<file path="config.mk">
export PLATFORM = asap7
export DESIGN_NAME = qam_symbol_packer
export DESIGN_NICKNAME = d
export VERILOG_FILES = /design/src/rtl/qam_pkg.sv /design/src/rtl/qam_st_hold_reg.sv /design/src/rtl/qam_symbol_packer.sv
export SDC_FILE = /design/constraint.sdc
export NUM_CORES = 1
export LEC_CHECK = 0
export ABC_AREA = 0
export BUFFER_PORTS_ARGS = -buffer_cell BUFx2_ASAP7_75t_R
export CORE_ASPECT_RATIO = 1.25
export CORE_MARGIN = 2
export CORE_UTILIZATION = 48
export CORNER = TC
export DETAILED_ROUTE_END_ITERATION = 8
export PLACE_DENSITY = 0.7
export SYNTH_ARGS = -nofsm -noshare
export SYNTH_HDL_FRONTEND = slang
export SYNTH_SLANG_ARGS = --single-unit
</file>
<file path="constraint.sdc">
# times in ps, capacitances in fF
create_clock -name clock_clk -period 584 [get_ports clock_clk]
set_input_delay 58.4 -clock clock_clk [delete_from_list [all_inputs] [get_ports clock_clk]]
set_output_delay 58.4 -clock clock_clk [all_outputs]
set_load 2 [all_outputs]
</file>
<file path="src/rtl/qam_pkg.sv">
// ============================================================================
// Module      : qam_pkg
// Description : Shared types and helpers for the QAM symbol packer.
// Revision    : 1.0 - initial release
// ============================================================================
`default_nettype none

package qam_pkg;

    typedef enum logic [0:0] {
        IDLE   = 1'b0,
        IN_PKT = 1'b1
    } packer_state_e;

    function automatic int sym_bits(input int qam_stage);
        return $clog2(qam_stage);
    endfunction

    // Bit offset of a symbol lane inside a packed word.
    function automatic int lane_lsb(input int lane, input int sb);
        return lane * sb;
    endfunction

    function automatic bit widths_legal(input int in_w, input int sb, input int out_w);
        return (sb > 0) && (in_w > 0) && ((in_w % sb) == 0) && ((out_w % in_w) == 0);
    endfunction

endpackage

`default_nettype wire

</file>
<file path="src/rtl/qam_st_hold_reg.sv">
// ============================================================================
// Module      : qam_st_hold_reg
// Description : Single-entry streaming output register with valid/ready.
// Revision    : 1.0 - initial release
// ============================================================================
`default_nettype none

module qam_st_hold_reg #(
    parameter int WIDTH = 8
) (
    input  logic             clk,
    input  logic             rst,
    input  logic             i_load,
    input  logic [WIDTH-1:0] i_data,
    input  logic             i_ready,
    output logic             o_valid,
    output logic [WIDTH-1:0] o_data,
    output logic             o_load_ready
);

    logic             r_valid;
    logic [WIDTH-1:0] r_data;

    // A new payload may enter when empty or when the held one leaves this cycle.
    assign o_load_ready = !r_valid || i_ready;
    assign o_valid      = r_valid;
    assign o_data       = r_data;

    always_ff @(posedge clk) begin
        if (rst) begin
            r_valid <= 1'b0;
            r_data  <= '0;
        end else if (i_load) begin
            r_valid <= 1'b1;
            r_data  <= i_data;
        end else if (r_valid && i_ready) begin
            r_valid <= 1'b0;
        end
    end

endmodule

`default_nettype wire

</file>
<file path="src/rtl/qam_symbol_packer.sv">
// ============================================================================
// Module      : qam_symbol_packer
// Description : Packs a byte-wide packet stream into words of QAM symbol lanes.
// Revision    : 1.0 - initial release
// ============================================================================
`default_nettype none

module qam_symbol_packer
    import qam_pkg::*;
#(
    parameter int QAM_STAGE       = 4,
    parameter int PIPELINE_DEEPTH = 16,
    parameter int IN_WIDTH        = 8
) (
    input  logic                                           clock_clk,
    input  logic                                           reset_reset,
    input  logic [IN_WIDTH-1:0]                            asi_in0_data,
    input  logic                                           asi_in0_valid,
    output logic                                           asi_in0_ready,
    input  logic                                           asi_in0_startofpacket,
    input  logic                                           asi_in0_endofpacket,
    output logic [PIPELINE_DEEPTH*sym_bits(QAM_STAGE)-1:0] aso_out0_data,
    output logic                                           aso_out0_valid,
    input  logic                                           aso_out0_ready,
    output logic                                           aso_out0_startofpacket,
    output logic                                           aso_out0_endofpacket,
    output logic [$clog2(PIPELINE_DEEPTH)-1:0]             aso_out0_empty,
    output logic                                           pkt_error
);

    localparam int c_sym_bits = sym_bits(QAM_STAGE);
    localparam int c_out_w    = PIPELINE_DEEPTH * c_sym_bits;
    localparam int c_bpw      = c_out_w / IN_WIDTH;
    localparam int c_spb      = IN_WIDTH / c_sym_bits;
    localparam int c_empty_w  = $clog2(PIPELINE_DEEPTH);
    localparam int c_k_w      = (c_bpw > 1) ? $clog2(c_bpw) : 1;
    localparam int c_pay_w    = c_out_w + 2 + c_empty_w;

    generate
        if (!widths_legal(IN_WIDTH, c_sym_bits, c_out_w)) begin : g_illegal_widths
            $error("qam_symbol_packer: IN_WIDTH must be a multiple of SYM_BITS and divide OUT_W");
        end
    endgenerate

    packer_state_e        r_state, w_state_nxt;
    logic [c_k_w-1:0]     r_k, w_k_nxt, w_k_base;
    logic [c_out_w-1:0]   r_acc, w_acc_nxt, w_word;
    logic                 r_first, w_first_nxt, w_first_base;
    logic                 r_pkt_error;
    logic                 w_accept, w_in_ready, w_load, w_err;
    logic                 w_out_sop, w_out_eop;
    logic [c_empty_w-1:0] w_out_empty;
    logic [c_pay_w-1:0]   w_pay_in, w_pay_out;

    assign w_accept      = asi_in0_valid && w_in_ready;
    assign asi_in0_ready = w_in_ready;
    assign pkt_error     = r_pkt_error;

    always_comb begin
        w_state_nxt  = r_state;
        w_k_nxt      = r_k;
        w_acc_nxt    = r_acc;
        w_first_nxt  = r_first;
        w_k_base     = r_k;
        w_first_base = r_first;
        w_word       = r_acc;
        w_load       = 1'b0;
        w_err        = 1'b0;
        w_out_sop    = 1'b0;
        w_out_eop    = 1'b0;
        w_out_empty  = '0;

        if (w_accept) begin
            if ((r_state == IDLE) && !asi_in0_startofpacket) begin
                // Stray byte outside a packet is consumed and reported.
                w_err = 1'b1;
            end else begin
                if (asi_in0_startofpacket) begin
                    w_err        = (r_state == IN_PKT);
                    w_k_base     = '0;
                    w_first_base = 1'b1;
                    w_word       = '0;
                end
                // Unfilled bytes of the accumulator are always zero, so OR-in suffices.
                w_word = w_word | (c_out_w'(asi_in0_data)
                                   << lane_lsb(int'(w_k_base) * c_spb, c_sym_bits));

                if (asi_in0_endofpacket || (w_k_base == c_k_w'(c_bpw - 1))) begin
                    w_load      = 1'b1;
                    w_out_sop   = w_first_base;
                    w_out_eop   = asi_in0_endofpacket;
                    if (asi_in0_endofpacket) begin
                        w_out_empty = c_empty_w'(PIPELINE_DEEPTH - (int'(w_k_base) + 1) * c_spb);
                    end
                    w_acc_nxt   = '0;
                    w_k_nxt     = '0;
                    w_first_nxt = 1'b0;
                    w_state_nxt = asi_in0_endofpacket ? IDLE : IN_PKT;
                end else begin
                    w_acc_nxt   = w_word;
                    w_k_nxt     = w_k_base + 1'b1;
                    w_first_nxt = w_first_base;
                    w_state_nxt = IN_PKT;
                end
            end
        end
    end

    always_ff @(posedge clock_clk) begin
        if (reset_reset) begin
            r_state     <= IDLE;
            r_k         <= '0;
            r_acc       <= '0;
            r_first     <= 1'b0;
            r_pkt_error <= 1'b0;
        end else begin
            r_state     <= w_state_nxt;
            r_k         <= w_k_nxt;
            r_acc       <= w_acc_nxt;
            r_first     <= w_first_nxt;
            r_pkt_error <= w_err;
        end
    end

    assign w_pay_in = {w_word, w_out_sop, w_out_eop, w_out_empty};
    assign {aso_out0_data, aso_out0_startofpacket, aso_out0_endofpacket, aso_out0_empty} = w_pay_out;

    qam_st_hold_reg #(
        .WIDTH (c_pay_w)
    ) u_hold (
        .clk          (clock_clk),
        .rst          (reset_reset),
        .i_load       (w_load),
        .i_data       (w_pay_in),
        .i_ready      (aso_out0_ready),
        .o_valid      (aso_out0_valid),
        .o_data       (w_pay_out),
        .o_load_ready (w_in_ready)
    );

endmodule

`default_nettype wire

</file>
* Word level (Yosys, flattened, before mapping)
Index checks and enable logic that the tools add are counted.
W data, S select, Z words.
** Cells by class
- Eq/ne operators :: 1
- Mux-type cells :: 31
- Reductions and logical operators :: 10
- Add/subtract/negate cells :: 3
- Shift operators :: 1
- Bitwise operators :: 4
** Operator list (number)
- $mux W32 :: 6
- $or A32 B32 Y32 :: 1
- $shl A8 B5 Y32 :: 1
- $mux W1 :: 17
- $mux W4 :: 4
- $mux W2 :: 4
- $add A2 B1 Y2 const B :: 2
- $sub A1 B4 Y4 const A :: 1
- $logic_and A1 B1 Y1 :: 3
- $not A1 Y1 :: 3
- $eq A2 B2 Y1 const B :: 1
- $logic_not A1 Y1 :: 2
- $logic_or A1 B1 Y1 :: 2
- $reduce_and A2 Y1 :: 1
- $reduce_bool A2 Y1 :: 1
- $reduce_or A2 Y1 :: 1
** Word-level totals
- Output and inout port bits :: 41
- Flip-flop bits (word level) :: 76
- Input bits :: 14
- Word-level logic and storage cells :: 57

* Longest topological paths before layout
Gate-level depths: netlist (run 1).
- Depth in word-level cells :: 10
- Gate-level depth with buffers :: 6

* Modules after synthesis
From an unflattened synthesis (run 1), not the netlist that was laid out.
** Second synthesis, totals
- Cell total of the unflattened synthesis :: 455
- Area total of the unflattened synthesis :: 56.745 um^2
** Modules (own cells, without submodules)
- qam_symbol_packer :: area an instance 31.187 um^2, times used 1, sequential area each 10.789 um^2, cells each 246
- qam_st_hold_reg :: area an instance 25.559 um^2, times used 1, sequential area each 11.372 um^2, cells each 209

* Worst setup path before layout (run 1)
Ideal clock, no wire load.
- Kind :: input port to flip-flop
- Start point :: in asi_in0_startofpacket
- End point :: reg u_hold.r_data[17], in the netlist u_hold.o_data[17]
- Data required time :: 563.9 ps
- Arrival :: 230.1 ps
- Buffers on the path :: 2
- Setup slack :: 333.7 ps
- Library setup time :: 20.1 ps
- Stages :: 6
- Cell sequence :: BUFx6f -> OR3x1 -> AO221x1 -> BUFx2 -> NAND2x1 -> OA211x2
** On the way
- Longest elaborated chain between the ends :: 8
** Ends and longest elaborated chain
- start, declared :: line qam_symbol_packer.sv:20 : input logic asi_in0_startofpacket,
- parallel branches: the longest is 8 deep, another holds $shl A8 B5 Y32
- end signal, assigned :: line qam_st_hold_reg.sv:35 : r_data <= i_data;
- end, declared :: line qam_st_hold_reg.sv:22 : logic [WIDTH-1:0] r_data;
Several ways; the timed one is not identified. The select of a mux whose other input is x is not followed.
A chain may end at the register's enable or synchronous reset.

* Worst setup path after layout (run 1)
- Start point :: reg r_k[1]
- End point :: reg u_hold.r_data[5], in the netlist u_hold.o_data[5]
** On the way
- Longest elaborated chain between the ends :: 8
** Ends and longest elaborated chain
- start, declared :: line qam_symbol_packer.sv:46 : logic [c_k_w-1:0] r_k, w_k_nxt, w_k_base;
- start signal, assigned :: line qam_symbol_packer.sv:118 : r_k <= w_k_nxt;
- $mux W2 (*) :: line qam_symbol_packer.sv:78 : if (asi_in0_startofpacket) begin
- $mux W2 (*) :: line qam_symbol_packer.sv:74 : if ((r_state == IDLE) && !asi_in0_startofpacket) begin
- $mux W2 (*) :: line qam_symbol_packer.sv:73 : if (w_accept) begin
- $eq A2 B2 Y1 (*) :: line qam_symbol_packer.sv:88 : if (asi_in0_endofpacket || (w_k_base == c_k_w'(c_bpw - 1))) begin
- $logic_or A1 B1 Y1 (*) :: line qam_symbol_packer.sv:88
- $mux W1 :: line qam_symbol_packer.sv:88
- $mux W1 :: line qam_symbol_packer.sv:74
- $mux W1 :: line qam_symbol_packer.sv:73
Every way passes the cells marked *; elsewhere a longest branch is shown, timed or not. The select of a mux whose other input is x is not followed.

==> results of run 1 <==
cell usage after synthesis:
cell type	n
OA22x2_ASAP7_75t_R	1
AO221x1_ASAP7_75t_R	3
AO211x2_ASAP7_75t_R	3
OR2x2_ASAP7_75t_R	4
OA21x2_ASAP7_75t_R	45
BUFx2_ASAP7_75t_R	29
OR3x1_ASAP7_75t_R	22
DFFHQNx1_ASAP7_75t_R	74
AOI21x1_ASAP7_75t_R	23
AO32x1_ASAP7_75t_R	14
BUFx6f_ASAP7_75t_R	2
NAND2x1_ASAP7_75t_R	20
AOI221x1_ASAP7_75t_R	2
OAI21x1_ASAP7_75t_R	1
XNOR2x2_ASAP7_75t_R	1
TIELOx1_ASAP7_75t_R	1
OR4x1_ASAP7_75t_R	2
NOR2x1_ASAP7_75t_R	23
AND4x1_ASAP7_75t_R	10
AND3x1_ASAP7_75t_R	26
BUFx3_ASAP7_75t_R	1
OAI22x1_ASAP7_75t_R	1
AND2x2_ASAP7_75t_R	20
INVx1_ASAP7_75t_R	69
AO21x1_ASAP7_75t_R	23
OA211x2_ASAP7_75t_R	17
critical path: cells and delay by family, from the launching register on:
kind            cells  cell delay, ps
simple gates        2             104
compound gates      2             139
flops               1             116
sequential cells by signal, indices dropped and copies added, names as in the netlist:
name,cells
r_state,1
r_k,2
pkt_error,1
u_hold.o_data,36
u_hold.o_valid,1
r_first,1
r_acc,32
placed cells by master (no fill, tap or decap), types with 2 or more instances in the layout:
cell and count:
BUFx2_ASAP7_75t_R 54, AO211x2_ASAP7_75t_R 3, AOI221x1_ASAP7_75t_R 2, NOR2x1_ASAP7_75t_R 23, AO221x1_ASAP7_75t_R 2, INVx1_ASAP7_75t_R 69
AOI21x1_ASAP7_75t_R 23, DFFHQNx1_ASAP7_75t_R 74, BUFx10_ASAP7_75t_R 2, OR3x1_ASAP7_75t_R 22, OA21x2_ASAP7_75t_R 45, AND2x2_ASAP7_75t_R 20
BUFx4_ASAP7_75t_R 9, AND3x1_ASAP7_75t_R 26, OR4x1_ASAP7_75t_R 2, NAND2x1_ASAP7_75t_R 20, BUFx3_ASAP7_75t_R 2, OR2x2_ASAP7_75t_R 4
TIELOx1_ASAP7_75t_R 2, AO32x1_ASAP7_75t_R 14, OA211x2_ASAP7_75t_R 17, AND4x1_ASAP7_75t_R 10, BUFx4f_ASAP7_75t_R 3, AO21x1_ASAP7_75t_R 23
cell type report:
cell class	count	area, sq um
well taps	86	2.51
multi-input cells	261	26.3
repair buffers	54	3.97
tie cells	2	0.0875
inverters	69	3.02
fillers	617	49.2
flip-flops and latches	74	21.6
clock buffers	16	1.82
per-layer routing:
layer	wire length (microns)	vias to the layer above	GRT usage (%)	share of wire [%]
M6	0	0	0	0
M5	42	0	2.71	3.8
M7	0	-	0	0
M4	88	45	1.81	7.9
M2	430	2017	13.6	39
M3	553	206	13.2	50
M1	-	1543	-	-
metrics by stage:
step           total power [W]  hold slack [ps]  utilization, %
3_5_place_dp          0.000207             56.1            53.0
5_1_grt               0.000314             20.9            54.7
2_1_floorplan         0.000199             54.6               -
4_1_cts               0.000306             21.4            54.7
3_3_place_gp          0.000206             55.6            53.0
6_report              0.000306             21.7            54.7
power by group:
part           leakage [nW]  internal [W]  total [W]  switching, W
sequential             16.3      0.000155   0.000159    0.00000351
combinational          35.0     0.0000165  0.0000414     0.0000249
clock                  2.23     0.0000545   0.000105     0.0000508
worst paths after layout:
check        slack [ps]   startpoint  depth (start not counted)               end
max                 207       r_k[1]                          4  u_hold.o_data[5]
min reg2reg          56     r_acc[8]                          1          r_acc[8]
min                  22  reset_reset                          2            r_k[0]
max reg2reg         207       r_k[1]                          4  u_hold.o_data[5]
logic make-up (layout without fill, tap and decap cells):
group,after synthesis,in the layout,share of synthesized area (%)
compound gates,133,133,27.8
xor+xnor,1,1,0.300
buf+inv,101,139,10.3
flops,74,74,40.4
other cells,1,2,0.0819
simple gates,127,127,21.1
==> impl_summary.txt, run 1 <==
----------------------------------------------------
[Power and ir drop]
  IR Drop Worst-Case VDD ... 1.92 mV
  Pwr Density ... approximately 5200 nW/um^2
  Static power due to leakage ... 53.6 nW

[Detailed routing]
  Via total after detailed routing ... 3811
  Routed via count divided by cell count ... 6.78
  ANT nets after route ... 0
  Routed WL per cell ... 1.98 microns
  TritonRoute pass-1 iters ... 4
  Total routed wirelength ... 1.12 mm
  Number of remaining DRC errors ... 0
  Drt first-iter violations ... 119

[Global routing]
  Global-route wire length before repair ... 1.77 mm
  Largest net degree at the start of global routing ... 51
  GRT Resource Usage Total ... 6.45%
  GR Overflow Total ... 0
  Via count of the first global-routing pass ... around 3500

[Synth]
  Count of unique library cells instantiated by Yosys ... 26
  Portion of synthesized cell area occupied by the leading cell type ... 40.4%
  Post-synthesis instance total ... 437
  Synth area leaders ... DFFHQNx1_ASAP7_75t_R (40%), OA21x2_ASAP7_75t_R (8.6%), INVx1_ASAP7_75t_R (5.6%)
  Leading area contributor after synthesis ... DFFHQNx1_ASAP7_75t_R
  Mean instance size in the synthesized netlist ... between 0.1 and 0.15 sq um
  Count of synthesis-stage warnings from yosys ... 1
  Number of flip-flops and latches in the synthesized netlist ... 74
  Total standard cell area after synthesis ... 53.4 sq um
  Register area share after synthesis ... 40.4%

[Timing]
  Normalized max-slew margin ... 29.3%
  Worst Tran Pin Value ... 226 ps
  Maximum operating frequency ... 2650 MHz
  Number of slew-limit violations in the final report ... 0
  Final hold violation count ... 0
  Unrepaired setup endpoints after global routing ... no
  Final worst slack ... between 200 and 250 ps
  Count of final setup violators ... 0
  Clock Skew ... approximately 4.6 ps
  Summed negative setup slack over all endpoints ... 0 ps
  Period utilisation layout ... 64.6%
  Clock period minus worst slack ... between 300 and 400 ps

[Clock network]
  Hold Buf Count CTS ... 0
  Total clock buffers created by CTS ... 9
  Sink count of the clock tree ... 74
  Clock root buffer master ... BUFx4_ASAP7_75t_R
  Clock-pin slew of the registers on the worst-case setup and hold paths ... 24 ps
  Clk Latency, worst-skew pair ... 64 ps
  Maximum buffer depth of the clock tree ... 2
  Postcts setup bufs ... 0
  CTS H-tree depth ... 3
  Cts repair resizes ... 0
  CTS tree ... built

[Job]
  Maximum capacitance violations ... 0

[Floorplan]
  Standard-cell row count ... 43
  Die width ... 13.4 microns
  Die height ... 15.8 microns
  Total Die Area ... 212 sq um
  Count of pins on the block boundary ... 55
  Initial Util ... ~50%
  Placeable core region ... 108 sq um

[Hold path]
  Type of the most critical hold path ... input pin to flip-flop

[Setup path]
  Element type at the critical path end ... flip-flop
  Type of origin of the critical path ... flip-flop
  Max FO, Critical Path ... 50
  Req. time, crit path ... 642 ps
  Library cell appearing most often on the critical path ... OR3x1_ASAP7_75t_R
  Arr. time, crit path ... 435 ps
  Critical path, cell by cell ... OR3x1 -> AO221x2 -> OR3x1 -> OA211x2
  Highest cell delay on the worst timing path ... 116 ps
  Library cell contributing the largest single delay on the critical path ... DFFHQNx1_ASAP7_75t_R
  Type of the worst setup path ... flip-flop to flip-flop

[Cells and area]
  Post-route cell area ... 59.3 sq um
  Final cell count without fillers ... 562
  Antenna Cells ... 0
  Share of layout cells above drive strength 1 ... 34.0%
  Synth-to-Final Area Change ... 11.0%
  Number of nets at the end of the flow ... 485

[Run status]
  Run status ... completed

[Placed design]
  Placed Cells incl. Taps ... 546
  I/O Buffers ... 52
  Worst setup timing slack at the placement stage ... 165 ps
  RePlAce Congestion ... 0.537
  Placed instance area ... 57.5 sq um
  Post-DP HPWL ... 785 microns

----------------------------------------------------
(Power assumes the default switching activity.)
==> run 2: changes to the inputs <==
--- a/config.mk
+++ b/config.mk
@@ -12,7 +12,7 @@
 export CORE_UTILIZATION = 48
 export CORNER = TC
 export DETAILED_ROUTE_END_ITERATION = 8
-export PLACE_DENSITY = 0.7
+export PLACE_DENSITY = 0.72
 export SYNTH_ARGS = -nofsm -noshare
 export SYNTH_HDL_FRONTEND = slang
 export SYNTH_SLANG_ARGS = --single-unit
==> constraint.sdc (replaced) <==
# times in ps, capacitances in fF
create_clock -name clock_clk -period 340 [get_ports clock_clk]
set_input_delay 34 -clock clock_clk [delete_from_list [all_inputs] [get_ports clock_clk]]
set_output_delay 34 -clock clock_clk [all_outputs]
set_load 2 [all_outputs]
==> impl_summary.txt, run 2 (same netlist as run 1, synthesis figures left out) <==
----------------------------------------------------
[Clock network]
  Total clock buffers created by CTS ... 9 (unchanged)
  Cts repair resizes ... 0 (unchanged)
  CTS H-tree depth ... 3 (unchanged)
  Clock root buffer master ... BUFx4_ASAP7_75t_R
  Maximum buffer depth of the clock tree ... 2 (unchanged)
  Clk Latency, worst-skew pair ... 63 ps (about the same)
  Clock-pin slew of the registers on the worst-case setup and hold paths ... 23 ps (-2 ps)
  CTS tree ... built
  Sink count of the clock tree ... 74 (unchanged)

[Detailed routing]
  Drt first-iter violations ... 86 (-28%)
  ANT nets after route ... 0 (unchanged)
  Routed via count divided by cell count ... 6.82 (+0.52%)
  Via total after detailed routing ... 3899 (+2.3%)
  TritonRoute pass-1 iters ... 4 (unchanged)
  Total routed wirelength ... 1.11 mm (-0.36%)
  Routed WL per cell ... 1.94 microns (-2.1%)
  Number of remaining DRC errors ... 0 (unchanged)

[Floorplan]
  Initial Util ... 49.3% (unchanged)
  Placeable core region ... 108 sq um (unchanged)
  Die height ... 15.8 microns (unchanged)
  Die width ... 13.4 microns (unchanged)
  Standard-cell row count ... 43 (unchanged)
  Total Die Area ... 212 sq um (unchanged)
  Count of pins on the block boundary ... 55 (unchanged)

[Timing]
  Clock Skew ... 4.33 ps (-0.249 ps)
  Summed negative setup slack over all endpoints ... 0 ps (unchanged)
  Worst Tran Pin Value ... 135 ps (-91.0 ps)
  Unrepaired setup endpoints after global routing ... no
  Worst hold slack across all endpoints ... 2.87 ps (-18.8 ps)
  Count of final setup violators ... 0 (unchanged)
  Maximum operating frequency ... 3570 MHz (+35%)
  Number of slew-limit violations in the final report ... 0 (unchanged)
  Period utilisation layout ... 82.3% (+18 points)
  Clock period minus worst slack ... 280 ps (-97.1 ps)
  Normalized max-slew margin ... 57.8% (+28 points)
  Final hold violation count ... 0 (unchanged)

[Power and ir drop]
  Switching power ... 0.000136 W (+71%)
  Switching part of the total power ... 25.5% (-0.37 points)
  Power share of the sequential group ... 51.2% (-0.8 points)
  Clock Power Share ... 34.7% (+0.2 points)
  IR Drop Worst-Case VDD ... 3.56 mV (+86%)
  Combinational cell fraction of total power ... 14.0% (+0.5 points)
  Internal Dissipation ... 0.000395 W (+75%)
  Pwr Density ... 8800 nW/um^2 (+71%)
  Static power due to leakage ... 55.6 nW (+3.8%)

[Cells and area]
  Max FFs per register ... 36 (unchanged)
  Leading cell type in the layout, fill and taps excluded ... DFFHQNx1_ASAP7_75t_R
  Number of fillers in the final layout ... 626 (+1.5%)
  Top library cells by usage in the layout, fill and taps aside ... DFFHQNx1_ASAP7_75t_R (74), INVx1_ASAP7_75t_R (69), BUFx2_ASAP7_75t_R (56)
  Synth-to-Final Area Change ... 13.0%
  Number of nets at the end of the flow ... 495 (+2.1%)
  Share of layout cells above drive strength 1 ... 35.4% (+1.4 points)
  Antenna Cells ... 0 (unchanged)

[Placed design]
  I/O Buffers ... 52 (unchanged)
  Post-DP HPWL ... 801 microns (+2.0%)
  RePlAce Congestion ... 0.557 (+3.8%)

[Setup path]
  Max FO, Critical Path ... 31 (-38%)
  Type of origin of the critical path ... flip-flop
  Element type at the critical path end ... flip-flop
  Type of the worst setup path ... flip-flop to flip-flop
  Req. time, crit path ... 390 ps (-251 ps)
  Arr. time, crit path ... 330 ps (-104 ps)

[Global routing]
  Largest net degree at the start of global routing ... 43 (-16%)
  GR Overflow Total ... 0 (unchanged)
  Global-route wire length before repair ... 1.76 mm (-0.40%)
  GRT Resource Usage Total ... 6.41% (-0.040 points)
  Via count of the first global-routing pass ... 3643 (+3.0%)

[Hold path]
  Type of the most critical hold path ... input pin to flip-flop

[Run status]
  Run status ... completed

[Job]
  Maximum capacitance violations ... 0 (unchanged)

----------------------------------------------------
## run 2: changes by cell type in the layout (fill, tap and decap cells not counted)
cell,previous run,this run
BUFx3_ASAP7_75t_R,2,8
BUFx6f_ASAP7_75t_R,0,3
BUFx2_ASAP7_75t_R,54,56
BUFx10_ASAP7_75t_R,2,3
BUFx4f_ASAP7_75t_R,3,1
## run 2: area by class of cell
class                           instances  area (sq um)  area share [%]
Clock buffer                           16          1.87            3.09
Inverter                               69          3.02            5.00
Multi-Input combinational cell        261          26.3            43.6
Sequential cell                        74          21.6            35.7
Tap cell                               86          2.51            4.15
Tie cell                                2        0.0875           0.145
Timing Repair Buffer                   64          5.00            8.28
## run 2: worst paths after layout
| path | startpoint | end | slack, ps | depth (start not counted) |
|---|---|---|---|---|
| worst max register to register | u_hold.o_valid | r_acc[2] | 60 | 4 |
| worst min register to register | r_acc[10] | r_acc[10] | 56 | 1 |
| worst max-delay path | u_hold.o_valid | r_acc[2] | 60 | 4 |
| worst min-delay path | asi_in0_endofpacket | r_k[0] | 3 | 3 |
## run 2: critical path, stage by stage (launching register included)
cell                  delay, ps
DFFHQNx1_ASAP7_75t_R         66
OA21x2_ASAP7_75t_R           46
OA21x2_ASAP7_75t_R           78
AND3x1_ASAP7_75t_R           43
OA21x2_ASAP7_75t_R           22
## run 2: repair_timing
item | CTS | global route
hold buffers | 1 | 0
hold endpoints to repair | 4 | 0
setup buffers | 0 | 0
## run 2: metrics by stage
stage | power [W] | setup slack [ps] | utilization (%) | std cells | cell area (sq um)
floorplan | 0.000341 | 100 | - | 438 | 53.5
global placement | 0.000357 | 70.3 | 53.9 | 555 | 58.4
detailed placement | 0.000357 | 66.6 | 53.9 | 555 | 58.4
CTS | 0.000533 | 63.2 | 55.7 | 572 | 60.4
global route | 0.000545 | 52.3 | 55.7 | 572 | 60.4
finish | 0.000531 | 60.1 | 55.7 | 572 | 60.4
## run 2: power by group through the flow
stage	clock, W	sequential, W	combinational (W)
after global routing	0.000194	0.000272	0.0000784
after detailed placement	0	0.000283	0.0000744
after global placement	0	0.000283	0.0000738
final	0.000185	0.000272	0.0000744
after floorplan	0	0.000282	0.0000589
after CTS	0.000186	0.000272	0.0000748
## run 2: layer usage
metal  track usage [%]  routed length [microns]  vias to the layer above  share of wire [%]
M1                   -                        -                     1563                  -
M2                12.8                      397                     2032                 36
M3                13.5                      562                      248                 51
M4                2.41                      102                       56                9.2
M5                2.38                       48                        0                4.3
M6                   0                        0                        0                  0
M7                   0                        0                        -                  0
==> run 3: changes to the inputs <==
--- a/config.mk
+++ b/config.mk
@@ -12,7 +12,7 @@
 export CORE_UTILIZATION = 48
 export CORNER = TC
 export DETAILED_ROUTE_END_ITERATION = 8
-export PLACE_DENSITY = 0.72
+export PLACE_DENSITY = 0.7
 export SYNTH_ARGS = -nofsm -noshare
 export SYNTH_HDL_FRONTEND = slang
 export SYNTH_SLANG_ARGS = --single-unit
==> constraint.sdc (replaced) <==
# times in ps, capacitances in fF
create_clock -name clock_clk -period 280 [get_ports clock_clk]
set_input_delay 28 -clock clock_clk [delete_from_list [all_inputs] [get_ports clock_clk]]
set_output_delay 28 -clock clock_clk [all_outputs]
set_load 2 [all_outputs]
==> impl_summary.txt, run 3 (same netlist as run 1, synthesis figures left out) <==
----------------------------------------------------
[Run status]
  Run status ... completed

[Placed design]
  RePlAce Congestion ... 0.551 (-1.1%)
  Placed Cells incl. Taps ... 558 (+0.54%)
  Post-DP HPWL ... 794 microns (-0.92%)
  I/O Buffers ... 52 (unchanged)

[Clock network]
  Clock root buffer master ... BUFx4_ASAP7_75t_R
  CTS tree ... built
  Maximum buffer depth of the clock tree ... 2 (unchanged)
  Sink count of the clock tree ... 74 (unchanged)
  Clk Latency, worst-skew pair ... 63 ps (about the same)
  Clock-pin slew of the registers on the worst-case setup and hold paths ... 22 ps (about the same)
  Total clock buffers created by CTS ... 9 (unchanged)
  CTS H-tree depth ... 3 (unchanged)

[Cells and area]
  Share of layout cells above drive strength 1 ... 36.4% (+0.99 points)
  Antenna Cells ... 0 (unchanged)
  Synth-to-Final Area Change ... 14.0%
  Max FFs per register ... 36 (unchanged)
  Number of fillers in the final layout ... 610 (-2.6%)
  Leading cell type in the layout, fill and taps excluded ... DFFHQNx1_ASAP7_75t_R
  Area used by sequential logic in the layout ... 21.6 sq um (unchanged)
  Final cell count without fillers ... 578 (+1.0%)
  Number of nets at the end of the flow ... 501 (+1.2%)
  Final cell utilization of the core ... 56.2% (+0.51 points)
  Top library cells by usage in the layout, fill and taps aside ... DFFHQNx1_ASAP7_75t_R (74), INVx1_ASAP7_75t_R (69), BUFx2_ASAP7_75t_R (59)
  Multi-input combinational cell area ... 26.4 sq um (+0.22%)

[Timing]
  Unrepaired setup endpoints after global routing ... no
  Number of slew-limit violations in the final report ... 0 (unchanged)
  Clock period minus worst slack ... 266 ps (-14.2 ps)
  Maximum operating frequency ... 3760 MHz (+5.3%)
  Worst hold slack across all endpoints ... 10.7 ps (+7.86 ps)
  Worst Tran Pin Value ... 122 ps (-13.0 ps)
  Count of final setup violators ... 0 (unchanged)
  Clock Skew ... 3.69 ps (-0.639 ps)
  Period utilisation layout ... 94.9% (+13 points)
  Summed negative setup slack over all endpoints ... 0 ps (unchanged)
  Final hold violation count ... 0 (unchanged)
  Normalized max-slew margin ... 61.8% (+4.0 points)

[Setup path]
  Req. time, crit path ... 328 ps (-63 ps)
  Highest cell delay on the worst timing path ... 56 ps (-23 ps)
  Arr. time, crit path ... 314 ps (-17 ps)
  Type of origin of the critical path ... flip-flop
  Element type at the critical path end ... flip-flop
  Critical path, cell by cell ... BUFx4 -> OR2x2 -> AOI221x1 -> OR2x2 -> AOI21x1
  Library cell appearing most often on the critical path ... OR2x2_ASAP7_75t_R
  Max FO, Critical Path ... 37 (+19%)
  Timing startpoint of the critical path ... r_k[0]
  Cell class contributing the biggest share of worst-path delay ... simple AND/OR/NAND/NOR gates
  R2R Path Start ... r_k[0]
  Type of the worst setup path ... flip-flop to flip-flop
  Total buffers and inverters traversed by the critical path ... 1 (+1)
  Library cell contributing the largest single delay on the critical path ... DFFHQNx1_ASAP7_75t_R

[Global routing]
  Largest net degree at the start of global routing ... 43 (unchanged)
  Fraction of M4 tracks used by global routing ... 2.22% (-0.19 points)
  GRT Resource Usage Total ... 6.30% (-0.10 points)
  M2 global-route usage ... 13.4% (+0.53 points)
  Most utilized layer in the global route result ... M2
  Via count of the first global-routing pass ... 3532 (-3.0%)
  Grt M3 use ... 13.1% (-0.40 points)
  Global-route wire length before repair ... 1.74 mm (-1.4%)
  GR Overflow Total ... 0 (unchanged)

[Hold path]
  Type of the most critical hold path ... input pin to flip-flop
  Hold path start ... asi_in0_data[2]

[Floorplan]
  Standard-cell row count ... 43 (unchanged)
  Die height ... 15.8 microns (unchanged)
  Initial Util ... 49.3% (unchanged)
  Total Die Area ... 212 sq um (unchanged)
  Placeable core region ... 108 sq um (unchanged)
  Die width ... 13.4 microns (unchanged)
  Count of pins on the block boundary ... 55 (unchanged)

[Detailed routing]
  Routed via count divided by cell count ... 6.62 (-2.9%)
  ANT nets after route ... 0 (unchanged)
  Total routed wirelength ... 1.10 mm (-0.72%)
  Number of remaining DRC errors ... 0 (unchanged)
  Routed WL per cell ... 1.91 microns (-1.8%)
  TritonRoute pass-1 iters ... 4 (unchanged)
  Drt first-iter violations ... 90 (+4.7%)
  Via total after detailed routing ... 3827 (-1.8%)

[Power and ir drop]
  Switching power ... 0.000164 W (+21%)
  Combinational cell fraction of total power ... 14.4% (+0.4 points)
  Pwr Density ... 10600 nW/um^2 (+21%)
  Clock Power Share ... 34.5% (-0.2 points)
  IR Drop Worst-Case VDD ... 4.17 mV (+17%)
  Total chip power ... 0.000646 W (+22%)
  Internal Dissipation ... 0.000482 W (+22%)
  Switching part of the total power ... 25.4% (-0.14 points)
  Power share of the sequential group ... 51.1% (about the same)
  Static power due to leakage ... 56.2 nW (+1.1%)

[Job]
  Maximum capacitance violations ... 0 (unchanged)

----------------------------------------------------
## run 3: per-layer routing
| metal | share of wire (%) | wire length, microns |
|---|---|---|
| M2 | 39 | 427 |
| M3 | 50 | 556 |
| M4 | 7.6 | 84 |
| M5 | 3.1 | 34 |
| M6 | 0 | 0 |
| M7 | 0 | 0 |
## run 3: worst register-to-register path, stage delays in order, from the launching register on
cell	delay (ps)
DFFHQNx1_ASAP7_75t_R	56
BUFx4_ASAP7_75t_R	53
OR2x2_ASAP7_75t_R	37
AOI221x1_ASAP7_75t_R	26
OR2x2_ASAP7_75t_R	55
AOI21x1_ASAP7_75t_R	24
## run 3: timing repair
item / in CTS / in global routing
resized for setup: 0 / 2
endpoints found under the hold margin: 5 / 0
setup buffers: 0 / 0
endpoints found under the setup margin: 0 / 15
hold buffers: 4 / 0
## run 3: final cells by class
class | count | area share, %
Tap cell | 86 | 4.12
Multi-Input combinational cell | 261 | 43.3
Tie cell | 2 | 0.144
Sequential cell | 74 | 35.4
Clock buffer | 16 | 3.06
Timing Repair Buffer | 70 | 9.02
Inverter | 69 | 4.95
## run 3: power groups by stage
stage / Combinational [W] / Clock (W) / Sequential [W]
3_5_place_dp: 0.0000919 / 0 / 0.000343
4_1_cts: 0.0000934 / 0.000226 / 0.000330
2_1_floorplan: 0.0000716 / 0 / 0.000343
3_3_place_gp: 0.0000915 / 0 / 0.000343
6_report: 0.0000932 / 0.000223 / 0.000330
5_1_grt: 0.0000980 / 0.000235 / 0.000331
## run 3: through the flow
stage	setup slack, ps	area [sq um]
after floorplan	40.1	53.5
after global placement	8.61	58.7
after detailed placement	4.56	58.7
after CTS	5.28	60.9
after global routing	5.28	60.9
final	14.3	60.9
## run 3: worst paths after layout
check,endpoint,slack [ps],cells past startpoint
worst min-delay path,r_acc[18],11,3
worst max-delay path,r_acc[24],14,5
worst min register to register,r_acc[8],56,1
worst max register to register,r_acc[24],14,5
